Note: the PDK is modified. The flow below ran on ASAP7 with modified .lib files, in which the cells' delays, pin capacitances and power were randomly rescaled. The results are therefore not those of the original ASAP7. The other PDK files (.lef, .gds, wire RC) are unchanged.

`src/rtl/pipe_add.sv`:
```
module pipe_add #(
  parameter int WIDTH  = 16,
  parameter int STAGES = 4
) (
  input  logic                    clk,
  input  logic                    rst_n,
  input  logic                    in_vld,
  input  logic signed [WIDTH-1:0] A,
  input  logic signed [WIDTH-1:0] B,
  input  logic                    sub,
  output logic                    out_vld,
  output logic signed [WIDTH-1:0] sum,
  output logic                    cout,
  output logic                    ovfl
);

  localparam int SW = WIDTH / STAGES;

  function automatic logic ovfl_fn(input logic a_msb, input logic b_msb, input logic s_msb);
    return (a_msb == b_msb) && (s_msb != a_msb);
  endfunction

  for (genvar k = 0; k < STAGES; k++) begin : g_stage
    // stage k: add slice k of the effective operands plus the carry from stage k-1
    logic                    vld_in;
    logic signed [WIDTH-1:0] a_in;
    logic signed [WIDTH-1:0] b_in;
    logic signed [WIDTH-1:0] sum_in;
    logic                    c_in;
    logic [SW:0]             slice;
    logic signed [WIDTH-1:0] sum_next;

    logic                    vld_p;
    logic signed [WIDTH-1:0] a_p;
    logic signed [WIDTH-1:0] b_p;
    logic signed [WIDTH-1:0] sum_p;
    logic                    cry_p;

    if (k == 0) begin : g_first
      assign vld_in = in_vld;
      assign a_in   = A;
      assign b_in   = sub ? ~B : B;
      assign sum_in = '0;
      assign c_in   = sub;
    end else begin : g_next
      assign vld_in = g_stage[k-1].vld_p;
      assign a_in   = g_stage[k-1].a_p;
      assign b_in   = g_stage[k-1].b_p;
      assign sum_in = g_stage[k-1].sum_p;
      assign c_in   = g_stage[k-1].cry_p;
    end

    assign slice = {1'b0, a_in[k*SW +: SW]} + {1'b0, b_in[k*SW +: SW]} + (SW+1)'(c_in);

    always_comb begin
      sum_next = sum_in;
      sum_next[k*SW +: SW] = slice[SW-1:0];
    end

    always_ff @(posedge clk or negedge rst_n) begin
      if (!rst_n) begin
        vld_p <= 1'b0;
        a_p   <= '0;
        b_p   <= '0;
        sum_p <= '0;
        cry_p <= 1'b0;
      end else begin
        vld_p <= vld_in;
        if (vld_in) begin
          a_p   <= a_in;
          b_p   <= b_in;
          sum_p <= sum_next;
          cry_p <= slice[SW];
        end
      end
    end
  end

  // output: final stage registers, overflow from the effective operand MSBs
  logic unused_ops;
  assign unused_ops = ^{g_stage[STAGES-1].a_p[WIDTH-2:0], g_stage[STAGES-1].b_p[WIDTH-2:0]};

  assign out_vld = g_stage[STAGES-1].vld_p;
  assign sum     = g_stage[STAGES-1].sum_p;
  assign cout    = g_stage[STAGES-1].cry_p;
  assign ovfl    = ovfl_fn(g_stage[STAGES-1].a_p[WIDTH-1],
                           g_stage[STAGES-1].b_p[WIDTH-1],
                           g_stage[STAGES-1].sum_p[WIDTH-1]);

endmodule

```
`config.mk`:
```
export PLATFORM = asap7
export DESIGN_NAME = pipe_add
export DESIGN_NICKNAME = d
export VERILOG_FILES = /design/src/rtl/pipe_add.sv
export SDC_FILE = /design/constraint.sdc
export NUM_CORES = 1
export LEC_CHECK = 0
export ABC_AREA = 1
export BC_NLDM_LIB_FILES = /design/modified/asap7sc7p5t_AO_RVT_FF_nldm_211120.lib /design/modified/asap7sc7p5t_INVBUF_RVT_FF_nldm_220122.lib /design/modified/asap7sc7p5t_OA_RVT_FF_nldm_211120.lib /design/modified/asap7sc7p5t_SIMPLE_RVT_FF_nldm_211120.lib /design/modified/asap7sc7p5t_SEQ_RVT_FF_nldm_220123.lib
export BUFFER_PORTS_ARGS = -buffer_cell BUFx2_ASAP7_75t_R
export CORE_MARGIN = 1
export CORE_UTILIZATION = 59
export CORNER = BC
export DETAILED_ROUTE_END_ITERATION = 10
export PLACE_DENSITY = 0.8
export SYNTH_ARGS = -nofsm -noshare
export SYNTH_HDL_FRONTEND = slang
export SYNTH_SLANG_ARGS = --single-unit
export TNS_END_PERCENT = 1
```
`constraint.sdc`:
```
# times in ps, capacitances in fF
create_clock -name clk -period 230 [get_ports clk]
set_clock_uncertainty 10 [all_clocks]
set_input_delay 0 -clock clk [delete_from_list [all_inputs] [get_ports clk]]
set_output_delay 0 -clock clk [all_outputs]
set_load 2 [all_outputs]
```
`asap7_excerpts/config.mk`:
```
# Excerpt of asap7/config.mk
# A value set with ?= is a default, which the design's own settings replace.
export DONT_USE_CELLS          = *x1p*_ASAP7* *xp*_ASAP7*
export DONT_USE_CELLS          += SDF* ICG*
export IO_PLACER_H             ?= M4
export IO_PLACER_V             ?= M5
export PLACE_DENSITY ?= 0.60
export MIN_ROUTING_LAYER       ?= M2
export MIN_CLK_ROUTING_LAYER   ?= M4
export MAX_ROUTING_LAYER       ?= M7
```
`asap7_excerpts/tech.lef`:
```
# Excerpt of asap7/lef/asap7_tech_1x_201209.lef
LAYER M2
  TYPE ROUTING ;
  DIRECTION HORIZONTAL ;
  WIDTH 0.018 ;
  PITCH 0.045 0.036 ;
END M2
LAYER M3
  TYPE ROUTING ;
  DIRECTION VERTICAL ;
  PITCH 0.036 ;
  WIDTH 0.018 ;
END M3
LAYER M4
  TYPE ROUTING ;
  DIRECTION HORIZONTAL ;
  PITCH 0.048 ;
  WIDTH 0.024 ;
END M4
LAYER M5
  TYPE ROUTING ;
  DIRECTION VERTICAL ;
  PITCH 0.048 ;
  WIDTH 0.024 ;
END M5
LAYER M6
  TYPE ROUTING ;
  DIRECTION HORIZONTAL ;
  PITCH 0.064 ;
  WIDTH 0.032 ;
END M6
LAYER M7
  TYPE ROUTING ;
  DIRECTION VERTICAL ;
  PITCH 0.064 ;
  WIDTH 0.032 ;
  TYPE ROUTING ;
  DIRECTION VERTICAL ;
END M7
# Excerpt of asap7/lef/asap7sc7p5t_28_R_1x_220121a.lef
SITE asap7sc7p5t
  CLASS CORE ;
  SIZE 0.054 BY 0.270 ;
END asap7sc7p5t
```
`asap7_excerpts/setRC.tcl`:
```
# Excerpt of asap7/setRC.tcl
# Resistance in kohm and capacitance in fF, per um of wire. Final timing uses extracted values instead.
set_layer_rc -layer M2 -resistance 4.62311E-02 -capacitance 1.84542E-01
set_layer_rc -layer M3 -resistance 3.63251E-02 -capacitance 1.53955E-01
set_layer_rc -layer M4 -resistance 2.03083E-02 -capacitance 1.89434E-01
set_layer_rc -layer M5 -resistance 1.93005E-02 -capacitance 1.71593E-01
set_layer_rc -layer M6 -resistance 1.18619E-02 -capacitance 1.76146E-01
set_layer_rc -layer M7 -resistance 1.25311E-02 -capacitance 1.47030E-01
set_wire_rc -signal -resistance 3.23151E-02 -capacitance 1.73323E-01
set_wire_rc -clock -resistance 5.13971E-02 -capacitance 1.44549E-01
```
`asap7_excerpts/modified/cells.lib`:
```
/* modified .lib: these are not the original PDK's values */
/* An excerpt, not the whole library; the values are the modified ones that the flow read. Cells:
   for some kinds of gate, the type with the most total area after synthesis of the first run. Some
   cells of the worst setup path after layout of the first run are included. Some of that path's
   arcs have their delay table, with only the index points near the path's slews and loads. Where
   several tables fit an arc's edges, the slowest sets its delay; tables that set no delay on this
   path are left out. The other tables are samples, cut to their first index points. Units and
   nominal conditions, the same in each file, are given once. Everything else is left out. */
/* /design/modified/asap7sc7p5t_AO_RVT_FF_nldm_211120.lib (modified) */
library (asap7sc7p5t_AO_RVT_FF_nldm_211120) {
  delay_model : table_lookup;
  capacitive_load_unit (1,ff);
  leakage_power_unit : "1pW";
  time_unit : "1ps";
  voltage_unit : "1V";
  nom_voltage : 0.77;
  lu_table_template (delay_template_7x7_x1) {
    variable_1 : input_net_transition;
    variable_2 : total_output_net_capacitance;
  }
  power_lut_template (power_template_7x7_x1) {
    variable_1 : input_transition_time;
    variable_2 : total_output_net_capacitance;
  }
  cell (AO21x1_ASAP7_75t_R) {
    area : 0.08748;
    leakage_power () {
      value : 199.297;
    }
    pin (Y) {
      direction : output;
      function : "(A1 * A2) + (B)";
      internal_power () {
        related_pin : "B";
        when : "(!A1 * !A2)";
        rise_power (power_template_7x7_x1) {
          index_1 ("5, 10");
          index_2 ("0.72, 1.44, 2.88");
          values ( \
            "0.155704, 0.163029, 0.169381", \
            "0.148228, 0.154255, 0.16083" \
          );
        }
      }
    }
    pin (A1) {
      direction : input;
      capacitance : 0.694409;
    }
    pin (A2) {
      direction : input;
      capacitance : 0.710274;
    }
    pin (B) {
      direction : input;
      capacitance : 0.710599;
    }
  }
  cell (AOI21x1_ASAP7_75t_R) {
    area : 0.11664;
    pin (Y) {
      direction : output;
      function : "(!A1 * !B) + (!A2 * !B)";
      timing () {
        related_pin : "A1";
        timing_sense : negative_unate;
        timing_type : combinational;
        cell_rise (delay_template_7x7_x1) {
          index_1 ("20, 40");
          index_2 ("0.36, 0.72, 1.44");
          values ( \
            "6.55577, 7.61692, 9.51144", \
            "8.07312, 9.39488, 11.6788" \
          );
        }
      }
    }
    pin (A1) {
      direction : input;
      capacitance : 1.38856;
    }
    pin (A2) {
      direction : input;
      capacitance : 1.22054;
    }
    pin (B) {
      direction : input;
      capacitance : 1.39061;
    }
  }
  cell (AOI22x1_ASAP7_75t_R) {
    area : 0.1458;
    pin (Y) {
      direction : output;
      function : "(!A1 * !B1) + (!A1 * !B2) + (!A2 * !B1) + (!A2 * !B2)";
      timing () {
        related_pin : "A1";
        timing_sense : negative_unate;
        timing_type : combinational;
        when : "(A2 * !B1 * B2)";
        cell_rise (delay_template_7x7_x1) {
          index_1 ("10, 20");
          index_2 ("1.44, 2.88");
          values ( \
            "9.88272, 12.8626", \
            "12.3538, 15.324" \
          );
        }
      }
    }
    pin (A1) {
      direction : input;
      capacitance : 1.34278;
    }
    pin (A2) {
      direction : input;
      capacitance : 1.49516;
    }
    pin (B1) {
      direction : input;
      capacitance : 1.23557;
    }
    pin (B2) {
      direction : input;
      capacitance : 1.39839;
    }
  }
}
/* /design/modified/asap7sc7p5t_INVBUF_RVT_FF_nldm_220122.lib (modified) */
library (asap7sc7p5t_INVBUF_RVT_FF_nldm_211120) {
  lu_table_template (delay_template_7x7_x1) {
    variable_1 : input_net_transition;
    variable_2 : total_output_net_capacitance;
  }
  cell (BUFx2_ASAP7_75t_R) {
    area : 0.0729;
    leakage_power () {
      value : 181.785;
    }
    pin (Y) {
      direction : output;
      function : "A";
      timing () {
        related_pin : "A";
        timing_sense : positive_unate;
        timing_type : combinational;
        cell_rise (delay_template_7x7_x1) {
          index_1 ("5, 10");
          index_2 ("1.44, 2.88");
          values ( \
            "9.36809, 11.0564", \
            "10.4938, 12.1778" \
          );
        }
      }
    }
    pin (A) {
      direction : input;
      capacitance : 0.761695;
    }
  }
  cell (INVx1_ASAP7_75t_R) {
    area : 0.04374;
    leakage_power () {
      value : 69.4725;
    }
    pin (Y) {
      direction : output;
      function : "!A";
      timing () {
        related_pin : "A";
        timing_sense : negative_unate;
        timing_type : combinational;
        cell_rise (delay_template_7x7_x1) {
          index_1 ("10, 20, 40");
          index_2 ("2.88, 5.76");
          values ( \
            "13.5953, 21.8028", \
            "17.3602, 25.5721", \
            "23.156, 33.0573" \
          );
        }
      }
    }
    pin (A) {
      direction : input;
      capacitance : 0.998225;
    }
  }
}
/* /design/modified/asap7sc7p5t_OA_RVT_FF_nldm_211120.lib (modified) */
library (asap7sc7p5t_OA_RVT_FF_nldm_211120) {
  lu_table_template (delay_template_7x7_x1) {
    variable_1 : input_net_transition;
    variable_2 : total_output_net_capacitance;
  }
  cell (OA22x2_ASAP7_75t_R) {
    area : 0.1458;
    leakage_power () {
      value : 302.128;
    }
    pin (Y) {
      direction : output;
      function : "(A1 * B1) + (A1 * B2) + (A2 * B1) + (A2 * B2)";
      timing () {
        related_pin : "A2";
        timing_sense : positive_unate;
        timing_type : combinational;
        when : "(!A1 * B1 * !B2)";
        cell_fall (delay_template_7x7_x1) {
          index_1 ("20, 40, 80");
          index_2 ("1.44, 2.88");
          values ( \
            "22.1773, 24.7962", \
            "27.1711, 29.8937", \
            "34.1657, 37.0347" \
          );
        }
      }
    }
    pin (A1) {
      direction : input;
      capacitance : 0.879572;
    }
    pin (A2) {
      direction : input;
      capacitance : 0.935411;
    }
    pin (B1) {
      direction : input;
      capacitance : 0.811012;
    }
    pin (B2) {
      direction : input;
      capacitance : 0.890217;
    }
  }
}
/* /design/modified/asap7sc7p5t_SIMPLE_RVT_FF_nldm_211120.lib (modified) */
library (asap7sc7p5t_SIMPLE_RVT_FF_nldm_250407) {
  lu_table_template (delay_template_7x7) {
    variable_1 : input_net_transition;
    variable_2 : total_output_net_capacitance;
  }
  power_lut_template (power_template_7x7) {
    variable_1 : input_transition_time;
    variable_2 : total_output_net_capacitance;
  }
  cell (AND2x2_ASAP7_75t_R) {
    area : 0.08748;
    cell_leakage_power : 116.065;
    leakage_power () {
      value : 116.065;
    }
    pin (Y) {
      direction : output;
      function : "(A * B)";
      timing () {
        related_pin : "A";
        timing_sense : positive_unate;
        timing_type : combinational;
        cell_rise (delay_template_7x7) {
          index_1 ("5, 10, 20");
          index_2 ("1.44, 2.88, 5.76");
          values ( \
            "10.9948, 12.8775, 16.1251", \
            "11.7287, 13.6096, 16.8529", \
            "13.0384, 14.9293, 18.1822" \
          );
        }
      }
    }
    pin (A) {
      direction : input;
      capacitance : 0.820014;
    }
    pin (B) {
      direction : input;
      capacitance : 0.836666;
    }
  }
  cell (FAx1_ASAP7_75t_R) {
    area : 0.20412;
    cell_leakage_power : 183.242;
    leakage_power () {
      value : 183.242;
    }
    pin (CON) {
      direction : output;
      function : "(!A * !B) + (!A * !CI) + (!B * !CI)";
      timing () {
        related_pin : "B";
        timing_sense : negative_unate;
        timing_type : combinational;
        when : "(A * !CI)";
        cell_fall (delay_template_7x7) {
          index_1 ("20, 40, 80");
          index_2 ("2.88, 5.76");
          values ( \
            "17.8616, 26.023", \
            "22.0148, 30.2982", \
            "28.0121, 38.3049" \
          );
        }
      }
    }
    pin (SN) {
      direction : output;
      function : "(A * B * !CI) + (A * !B * CI) + (!A * B * CI) + (!A * !B * !CI)";
      timing () {
        related_pin : "CI";
        timing_sense : non_unate;
        timing_type : combinational;
        cell_fall (delay_template_7x7) {
          index_1 ("20, 40");
          index_2 ("1.44, 2.88");
          values ( \
            "27.8634, 40.5709", \
            "31.9233, 44.8991" \
          );
        }
      }
    }
    pin (A) {
      direction : input;
      capacitance : 2.65626;
    }
    pin (B) {
      direction : input;
      capacitance : 2.91457;
    }
    pin (CI) {
      direction : input;
      capacitance : 2.14668;
    }
  }
  cell (NAND2x1_ASAP7_75t_R) {
    area : 0.08748;
    cell_leakage_power : 133.632;
    leakage_power () {
      value : 133.632;
    }
    pin (Y) {
      direction : output;
      function : "(!A) + (!B)";
      timing () {
        related_pin : "A";
        timing_sense : negative_unate;
        timing_type : combinational;
        cell_rise (delay_template_7x7) {
          index_1 ("5, 10");
          index_2 ("0.72, 1.44, 2.88");
          values ( \
            "7.36719, 9.26934, 12.9668", \
            "8.92428, 10.8378, 14.5605" \
          );
        }
      }
    }
    pin (A) {
      direction : input;
      capacitance : 1.06819;
    }
    pin (B) {
      direction : input;
      capacitance : 1.06974;
    }
  }
  cell (NOR2x1_ASAP7_75t_R) {
    area : 0.08748;
    cell_leakage_power : 92.2045;
    leakage_power () {
      value : 92.2045;
    }
    pin (Y) {
      direction : output;
      function : "(!A * !B)";
      timing () {
        related_pin : "A";
        timing_sense : negative_unate;
        timing_type : combinational;
        cell_rise (delay_template_7x7) {
          index_1 ("5, 10, 20");
          index_2 ("0.72, 1.44");
          values ( \
            "7.75681, 9.91643", \
            "9.1501, 11.3786", \
            "10.9451, 13.6021" \
          );
        }
      }
      internal_power () {
        related_pin : "B";
        rise_power (power_template_7x7) {
          index_1 ("5, 10, 20");
          index_2 ("0.72, 1.44, 2.88");
          values ( \
            "0.734299, 0.751269, 0.764917", \
            "0.715432, 0.729505, 0.748051", \
            "0.712098, 0.719238, 0.731066" \
          );
        }
      }
    }
    pin (A) {
      direction : input;
      capacitance : 1.27464;
    }
    pin (B) {
      direction : input;
      capacitance : 1.2919;
    }
  }
  cell (TIEHIx1_ASAP7_75t_R) {
    area : 0.04374;
    cell_leakage_power : 1.6605;
    leakage_power () {
      value : 1.6605;
    }
    pin (H) {
      direction : output;
      function : "1";
    }
  }
  cell (XOR2x2_ASAP7_75t_R) {
    area : 0.16038;
    cell_leakage_power : 238.157;
    leakage_power () {
      value : 238.157;
    }
    pin (Y) {
      direction : output;
      function : "(A * !B) + (!A * B)";
      timing () {
        related_pin : "A";
        timing_sense : non_unate;
        timing_type : combinational;
        cell_rise (delay_template_7x7) {
          index_1 ("5, 10, 20");
          index_2 ("1.44, 2.88, 5.76");
          values ( \
            "24.8792, 27.6636, 32.4035", \
            "26.4595, 29.2484, 33.9873", \
            "29.208, 31.9992, 36.7411" \
          );
        }
      }
    }
    pin (A) {
      direction : input;
      capacitance : 1.40411;
    }
    pin (B) {
      direction : input;
      capacitance : 1.52525;
    }
  }
}
/* /design/modified/asap7sc7p5t_SEQ_RVT_FF_nldm_220123.lib (modified) */
library (asap7sc7p5t_SEQ_RVT_FF_nldm_220123) {
  lu_table_template (delay_template_7x7) {
    variable_1 : input_net_transition;
    variable_2 : total_output_net_capacitance;
  }
  power_lut_template (passive_power_template_7x1) {
    variable_1 : input_transition_time;
  }
  cell (DFFASRHQNx1_ASAP7_75t_R) {
    area : 0.37908;
    leakage_power () {
      value : 516.718;
    }
    pin (QN) {
      direction : output;
      function : "IQN";
      timing () {
        related_pin : "CLK";
        timing_sense : non_unate;
        timing_type : rising_edge;
        cell_fall (delay_template_7x7) {
          index_1 ("10, 20, 40");
          index_2 ("2.88, 5.76, 11.52");
          values ( \
            "57.9534, 69.5099, 88.1521", \
            "61.3189, 72.876, 91.515", \
            "66.284, 77.8505, 96.5009" \
          );
        }
      }
    }
    pin (CLK) {
      direction : input;
      capacitance : 0.649066;
      internal_power () {
        when : "(!D * !RESETN * !SETN * !QN)";
        rise_power (passive_power_template_7x1) {
          index_1 ("5, 10");
          values ( \
            "0.41478, 0.408778" \
          );
        }
      }
    }
    pin (D) {
      direction : input;
      capacitance : 0.804223;
    }
    pin (RESETN) {
      direction : input;
      capacitance : 1.03575;
    }
    pin (SETN) {
      direction : input;
      capacitance : 1.50215;
    }
    ff (IQN,IQNN) {
      clear : "!SETN";
      clocked_on : "CLK";
      next_state : "!D";
      preset : "!RESETN";
    }
  }
}
```
The following results are with the modified .lib, not the original.
* Cells and area after synthesis of the first run, for the excerpt's cell types
Cells by type:
- DFFASRHQNx1 | count 98, total area 37.150 um2
- AO21x1 | count 66, total area 5.774 um2
- NOR2x1 | count 57, total area 4.986 um2
- AOI21x1 | count 37, total area 4.316 um2
- AND2x2 | count 39, total area 3.412 um2
- XOR2x2 | count 20, total area 3.208 um2
- FAx1 | count 10, total area 2.041 um2
- INVx1 | count 40, total area 1.750 um2
- BUFx2 | count 20, total area 1.458 um2
- AOI22x1 | count 3, total area 0.437 um2
- NAND2x1 | count 5, total area 0.437 um2
- OA22x2 | count 3, total area 0.437 um2
- TIEHIx1 | count 1, total area 0.044 um2
- types not in the excerpt (9) | count 12, total area 1.750 um2
- total | count 411, total area 67.199 um2

* Cell delays on the worst setup path of the routed design of the first run
With extracted wires. A load is pins plus wire; the timer also models wire resistance, so a delay can differ from the table's value at that load.
Launch: path type flip-flop to flip-flop, clock arrival at the launching flip-flop 39.1 ps
Arcs:
- DFFASRHQNx1 | pins CLK to QN, edge in and out rise to fall, input wire delay 0.0 ps, input slew 21.7 ps, fanout 2, load capacitance 3.04 fF, cell delay 62.3 ps
- INVx1 | pins A to Y, edge in and out fall to rise, input wire delay 0.2 ps, input slew 33.6 ps, fanout 1, load capacitance 3.46 fF, cell delay 23.0 ps
- FAx1 | pins B to CON, edge in and out rise to fall, input wire delay 0.5 ps, input slew 30.9 ps, fanout 3, load capacitance 4.24 fF, cell delay 23.9 ps
- OA22x2 | pins A2 to Y, edge in and out fall to fall, input wire delay 0.4 ps, input slew 35.3 ps, fanout 1, load capacitance 1.61 fF, cell delay 26.3 ps
- AOI22x1 | pins A1 to Y, edge in and out fall to rise, input wire delay 0.2 ps, input slew 10.3 ps, fanout 1, load capacitance 2.29 fF, cell delay 11.7 ps
- FAx1 | pins CI to SN, edge in and out rise to fall, input wire delay 0.2 ps, input slew 21.6 ps, fanout 1, load capacitance 1.62 fF, cell delay 29.5 ps
- AOI21x1 | pins A1 to Y, edge in and out fall to rise, input wire delay 0.2 ps, input slew 25.4 ps, fanout 1, load capacitance 0.95 fF, cell delay 8.7 ps
At the end point: arrival time 226.1 ps, required time 244.0 ps, path slack 17.8 ps

The following results are with the modified .lib, not the original.
==> out/results.ini, run 1 <==
[worst_setup_path]
crit_family = flip-flops
worstPathArrival_ps = 226
worst-path-buf-inv = 1
cp.required_ps = 244
reg2reg_to = g_stage[1].sum_p[7]$_DFFE_PN0P_
cp_common_cell = FAx1
r2r_cells = 6
rr_startpoint = g_stage[0].b_p[4]$_DFFE_PN0P_
critPathKind = register to register
cp-start-kind = register
path_depth = 6
slowest_stage = DFFASRHQNx1
reg2reg_slack_ps = 18
crit_chain = INVx1 -> FAx1 -> OA22x2 -> AOI22x1 -> FAx1 -> AOI21x1
crit_fanout = 3
worstSetupEndpointType = register
slowest_delay_ps = 62

[sta]
layout_setup_ws_ps = 17.8
tns_ps = 0
period_needed_ps = 212
tightest_slew_ps = 106
slew_violations = 0
fmax_mhz = 4710
final_hold_viol_count = 0
hold_ws_ps = 1.87
rsz0062_at_grt = false
finalSetupViolCount = 0
relSlewSlack_pct = 66.8
period_share_pct = 92.3

[cts]
clockBufferDepth = 2
cts_root_buffer = BUFx4
cts_tree = built
clk_latency_ps = 39
clk_pin_slew_ps = 22
numClockSinks = 98
cts_inserted_buffers = 9
htree_levels = 3
post-cts-setup-buffers = 0

[route]
firstDrtPassIters = 4
viasPerCell = 6.10
dr_wl_m3_um = 740
dr.first_iter.drc_count = 122
wirelength_mm = 1.38
dr_total_vias = 4835
dr_wl_m4_um = 162
drc = 0
drt-m2-wl_um = 430
postRouteAntennaNets = 0
wl_per_cell_um = 1.74

[die]
start_util_pct = 60.0
core-area_um2 = 112
dieHeight_um = 12.7
boundaryPins = 55
die_area_um2 = 161
die_x_um = 12.7
rows = 39

[synthesis]
syn_area_um2 = 67.2
avgSynthCellArea_um2 = 0.164
synth_seq_cells = 98
syn_inst = 411
synth_top_cell_by_area = DFFASRHQNx1
synth_top_area_share_pct = 55.3
synthDistinctLibCells = 22
ys_seq_area_share_pct = 55.3
synth_area_leaders = DFFASRHQNx1 (55%), AO21x1 (8.6%), NOR2x1 (7.4%)
yosys_warnings = 1

[hold_path]
holdCritPathClass = primary input to register
hold_depth = 6
holdPathEnd = g_stage[0].sum_p[0]$_DFFE_PN0P_
hp-start = B[0]

[global_routing]
gr-usage-m2_pct = 21.3
grt_first_pass_wirelength_mm = 2.10
use_m4_pct = 2.65
use_m3_pct = 21.4
grt_start_max_net_pins = 41
grt_pass1_vias = 4532
busiest_layer = M3
grt_overflow_total = 0
grt_use_total_pct = 9.94

[power]
power.density_nw_per_um2 = 23500
irDropWorstVdd_mv = 12.8
p_leak_nw = 88.8

[status]
status = finished clean

[cells_and_area]
nets = 756
multiInputGateArea_um2 = 26.4
drive_gt1_share_pct = 41.4
fill_cells = 443
syn2layout_area_growth_pct = 33.4
seqCellArea_um2 = 37.1
utilization_pct = 80.0
antennaDiodeCount = 0

[placed_design]
post-place-ws_ps = 28.1
hpwl_um = 721
gp_congestion = 0.523
io_buffers = 54

[job]
drv_cap = 0

==> cells in the final DEF (no fill, tap or decap), types with 2 or more instances in the layout <==
cell,netlist,layout
BUFx3,0,8
NAND2x1,5,5
NOR2x1,57,57
DFFASRHQNx1,98,98
AO21x1,66,66
INVx2,2,2
INVx1,40,40
XOR2x2,20,20
BUFx16f,0,2
BUFx4,0,9
OA22x2,3,3
XOR2x1,3,3
AOI22x1,3,3
BUFx2,20,205
AND2x2,39,39
INVx3,0,2
TIEHIx1,1,98
FAx1,10,10
AOI21x1,37,37
==> per-stage QoR <==
stage               total power (W)  instances  area [um^2]
floorplan                   0.00145        508         71.4
global placement            0.00154        628         76.8
detailed placement          0.00155        628         76.8
CTS                         0.00208        776         88.4
global route                0.00215        793         89.7
finish                      0.00210        793         89.7
==> sequential cells by signal (all words and copies together), names as in the netlist <==
name,cells
cout,1
g_stage.a_p,25
g_stage.vld_p,3
sum,16
out_vld,1
g_stage.cry_p,3
g_stage.sum_p,24
g_stage.b_p,25
==> layer usage <==
layer,share of wire [%],up-vias
M1,-,1770
M2,31,2637
M3,54,379
M4,12,49
M5,3.3,0
M6,0,0
M7,0,-
==> tightest hold or removal path: cells and delay by family <==
kind / cells / cell delay, ps
buffers and inverters: 4 / 37
xor gates and xnor gates: 1 / 20
AOI/OAI and AO/OA: 1 / 11
==> power by group <==
group	internal (W)	leakage [nW]	switching, W	total (W)
logic	0.000370	54.0	0.000298	0.000668
clock network	0.000214	3.50	0.000267	0.000481
registers	0.000855	31.4	0.0000989	0.000954
==> cell type report <==
class	count	share of cell area, %
inverters	42	2.08
clock inverters	2	0.163
well taps	78	2.54
clock buffers	14	2.10
flip-flops and latches	98	41.4
repair buffers	212	17.4
tie cells	98	4.78
multi-input cells	249	29.5
==> synthesized netlist by cell type <==
cell type    number
AO22x2            1
INVx2             2
AND3x4            1
BUFx12f           1
AO21x1           66
OA21x2            1
TIEHIx1           1
INVx1            40
AND2x2           39
XOR2x1            3
AOI21x1          37
DFFASRHQNx1      98
NAND2x1           5
OAI22x1           1
OA22x2            3
XOR2x2           20
FAx1             10
XNOR2x2           1
AOI22x1           3
BUFx2            20
NOR2x1           57
AND3x1            1
==> kinds of logic after synthesis <==
| family | count (synthesis) | share of synthesized area [%] |
|---|---|---|
| compound gates | 112 | 16.9 |
| simple gates | 103 | 13.6 |
| flops | 98 | 55.3 |
| buf+inv | 63 | 5.34 |
| xor+xnor | 24 | 5.79 |
| fa+ha+maj | 10 | 3.04 |
| other cells | 1 | 0.0651 |
==> worst max path at each step <==
| stage | from | end | slack [ps] |
|---|---|---|---|
| finish | g_stage[0].b_p[4]$_DFFE_PN0P_ | g_stage[1].sum_p[7]$_DFFE_PN0P_ | 18 |
| floorplan | g_stage[2].b_p[12]$_DFFE_PN0P_ | sum[15]$_DFFE_PN0P_ | 34 |
| global route | g_stage[0].b_p[4]$_DFFE_PN0P_ | g_stage[1].sum_p[7]$_DFFE_PN0P_ | 17 |
| global placement | g_stage[2].b_p[12]$_DFFE_PN0P_ | sum[15]$_DFFE_PN0P_ | 31 |
| detailed placement | g_stage[2].b_p[12]$_DFFE_PN0P_ | sum[15]$_DFFE_PN0P_ | 28 |
| CTS | g_stage[2].b_p[12]$_DFFE_PN0P_ | sum[15]$_DFFE_PN0P_ | 26 |
==> repair_timing <==
| item | CTS | global route |
|---|---|---|
| resized for setup | 0 | 0 |
| endpoints found under the hold margin | 62 | 13 |
| hold buffers | 132 | 17 |
No activity file was read; power rests on OpenSTA's default activity.
==> inputs of run 2 (changes only) <==
PLACE_DENSITY = 0.82   (was 0.8)
The following results are with the modified .lib, not the original.
==> out/results.ini, run 2 (same netlist as run 1, synthesis figures left out) <==
[status]
status = finished clean

[power]
p_leak_nw = 87.8
power.density_nw_per_um2 = 22900
irDropWorstVdd_mv = 12.9

[global_routing]
grt_pass1_vias = 4418
grt_first_pass_wirelength_mm = 2.08
grt_overflow_total = 0
grt_use_total_pct = 9.83
grt_start_max_net_pins = 99

[cells_and_area]
nets = 753
final_common_cell = BUFx2
layout_common_cells = BUFx2 (203), DFFASRHQNx1 (98), TIEHIx1 (98)
utilization_pct = 79.6
reg_top3 = g_stage.a_p: 25 flops, g_stage.b_p: 25 flops, g_stage.sum_p: 24 flops
syn2layout_area_growth_pct = 32.6
fill_cells = 469
drive_gt1_share_pct = 41.2
antennaDiodeCount = 0

[route]
wirelength_mm = 1.40
dr_total_vias = 4774
dr.first_iter.drc_count = 168
postRouteAntennaNets = 0
wl_per_cell_um = 1.77
viasPerCell = 6.04
firstDrtPassIters = 4
drc = 0

[worst_setup_path]
cp-start-kind = register
rr_startpoint = g_stage[2].b_p[12]$_DFFE_PN0P_
reg2reg_slack_ps = 21
critPathKind = register to register
crit_fanout = 3
reg2reg_to = sum[15]$_DFFE_PN0P_
cp.required_ps = 241
worstSetupEndpointType = register
worstPathArrival_ps = 220
r2r_cells = 7

[placed_design]
io_buffers = 54
hpwl_um = 709
gp_congestion = 0.523

[sta]
period_needed_ps = 209
period_share_pct = 90.8
final_hold_viol_count = 0
tightest_slew_ps = 174
hold_ws_ps = 2.22
slew_violations = 0
tns_ps = 0
relSlewSlack_pct = 45.7
fmax_mhz = 4790
rsz0062_at_grt = false
finalSetupViolCount = 0

[cts]
cts_root_buffer = BUFx4
clk_pin_slew_ps = 18
clk_latency_ps = 38
cts_inserted_buffers = 9
cts_tree = built
clockBufferDepth = 2
numClockSinks = 98
htree_levels = 3

[hold_path]
holdPathEnd = g_stage[0].cry_p$_DFFE_PN0P_
holdCritPathClass = primary input to register
hold_depth = 6
hp-start = B[3]

[die]
die_x_um = 12.7
core-area_um2 = 112
rows = 39
dieHeight_um = 12.7
start_util_pct = 60.0
boundaryPins = 55
die_area_um2 = 161

[job]
drv_cap = 0

-- run 2: changes by cell type in the layout (fill, tap and decap cells not counted) --
cell and delta:
BUFx3 -1, BUFx8 +2, BUFx16f -2, INVx2 +1, INVx3 -1, BUFx2 -2
-- run 2: cell type report --
| class | instances | area [um^2] | area share (%) |
|---|---|---|---|
| Tie cell | 98 | 4.29 | 4.81 |
| Clock inverter | 2 | 0.131 | 0.147 |
| Clock buffer | 14 | 1.49 | 1.67 |
| Sequential cell | 98 | 37.1 | 41.7 |
| Multi-Input combinational cell | 249 | 26.4 | 29.6 |
| Inverter | 42 | 1.87 | 2.09 |
| Timing Repair Buffer | 209 | 15.5 | 17.4 |
| Tap cell | 78 | 2.27 | 2.55 |
-- run 2: worst max path at each step --
stage | start | to | slack, ps | cells past startpoint
global placement | g_stage[2].b_p[12]$_DFFE_PN0P_ | sum[15]$_DFFE_PN0P_ | 31 | 7
global route | g_stage[2].b_p[12]$_DFFE_PN0P_ | sum[15]$_DFFE_PN0P_ | 13 | 7
CTS | g_stage[2].b_p[12]$_DFFE_PN0P_ | sum[15]$_DFFE_PN0P_ | 22 | 7
finish | g_stage[2].b_p[12]$_DFFE_PN0P_ | sum[15]$_DFFE_PN0P_ | 21 | 7
detailed placement | g_stage[2].b_p[12]$_DFFE_PN0P_ | sum[15]$_DFFE_PN0P_ | 26 | 7
floorplan | g_stage[2].b_p[12]$_DFFE_PN0P_ | sum[15]$_DFFE_PN0P_ | 34 | 7
-- run 2: worst max-delay path: stages (launching register included) --
cell and delay [ps]:
DFFASRHQNx1 51, INVx1 21, FAx1 23, OA22x2 26, AOI22x1 12, FAx1 27
NOR2x1 11, AO21x1 10
-- run 2: power breakdown --
group | total (W) | switching, W | internal [W]
combinational | 0.000667 | 0.000299 | 0.000368
sequential | 0.000956 | 0.000100 | 0.000856
clock | 0.000416 | 0.000257 | 0.000159
-- run 2: metal layers --
metal	track usage [%]	vias up	routed length (um)
M1	-	1764	-
M2	21.7	2602	455
M3	21.2	364	735
M4	2.43	44	154
M5	2.81	0	51
M6	0	0	0
M7	0	-	0
-- run 2: what timing repair did --
action | CTS | global route
setup buffers | 0 | 0
hold endpoints to repair | 128 | 13
hold buffers | 131 | 16
endpoints found under the setup margin | 0 | 0
-- run 2: per-stage QoR --
step / cell area, um^2 / setup WS, ps / power [W] / instances
floorplan: 71.4 / 33.9 / 0.00145 / 508
global placement: 76.7 / 31.1 / 0.00154 / 627
detailed placement: 76.7 / 26.3 / 0.00155 / 627
CTS: 88.0 / 21.7 / 0.00201 / 774
global route: 89.1 / 12.5 / 0.00209 / 790
finish: 89.1 / 21.0 / 0.00204 / 790
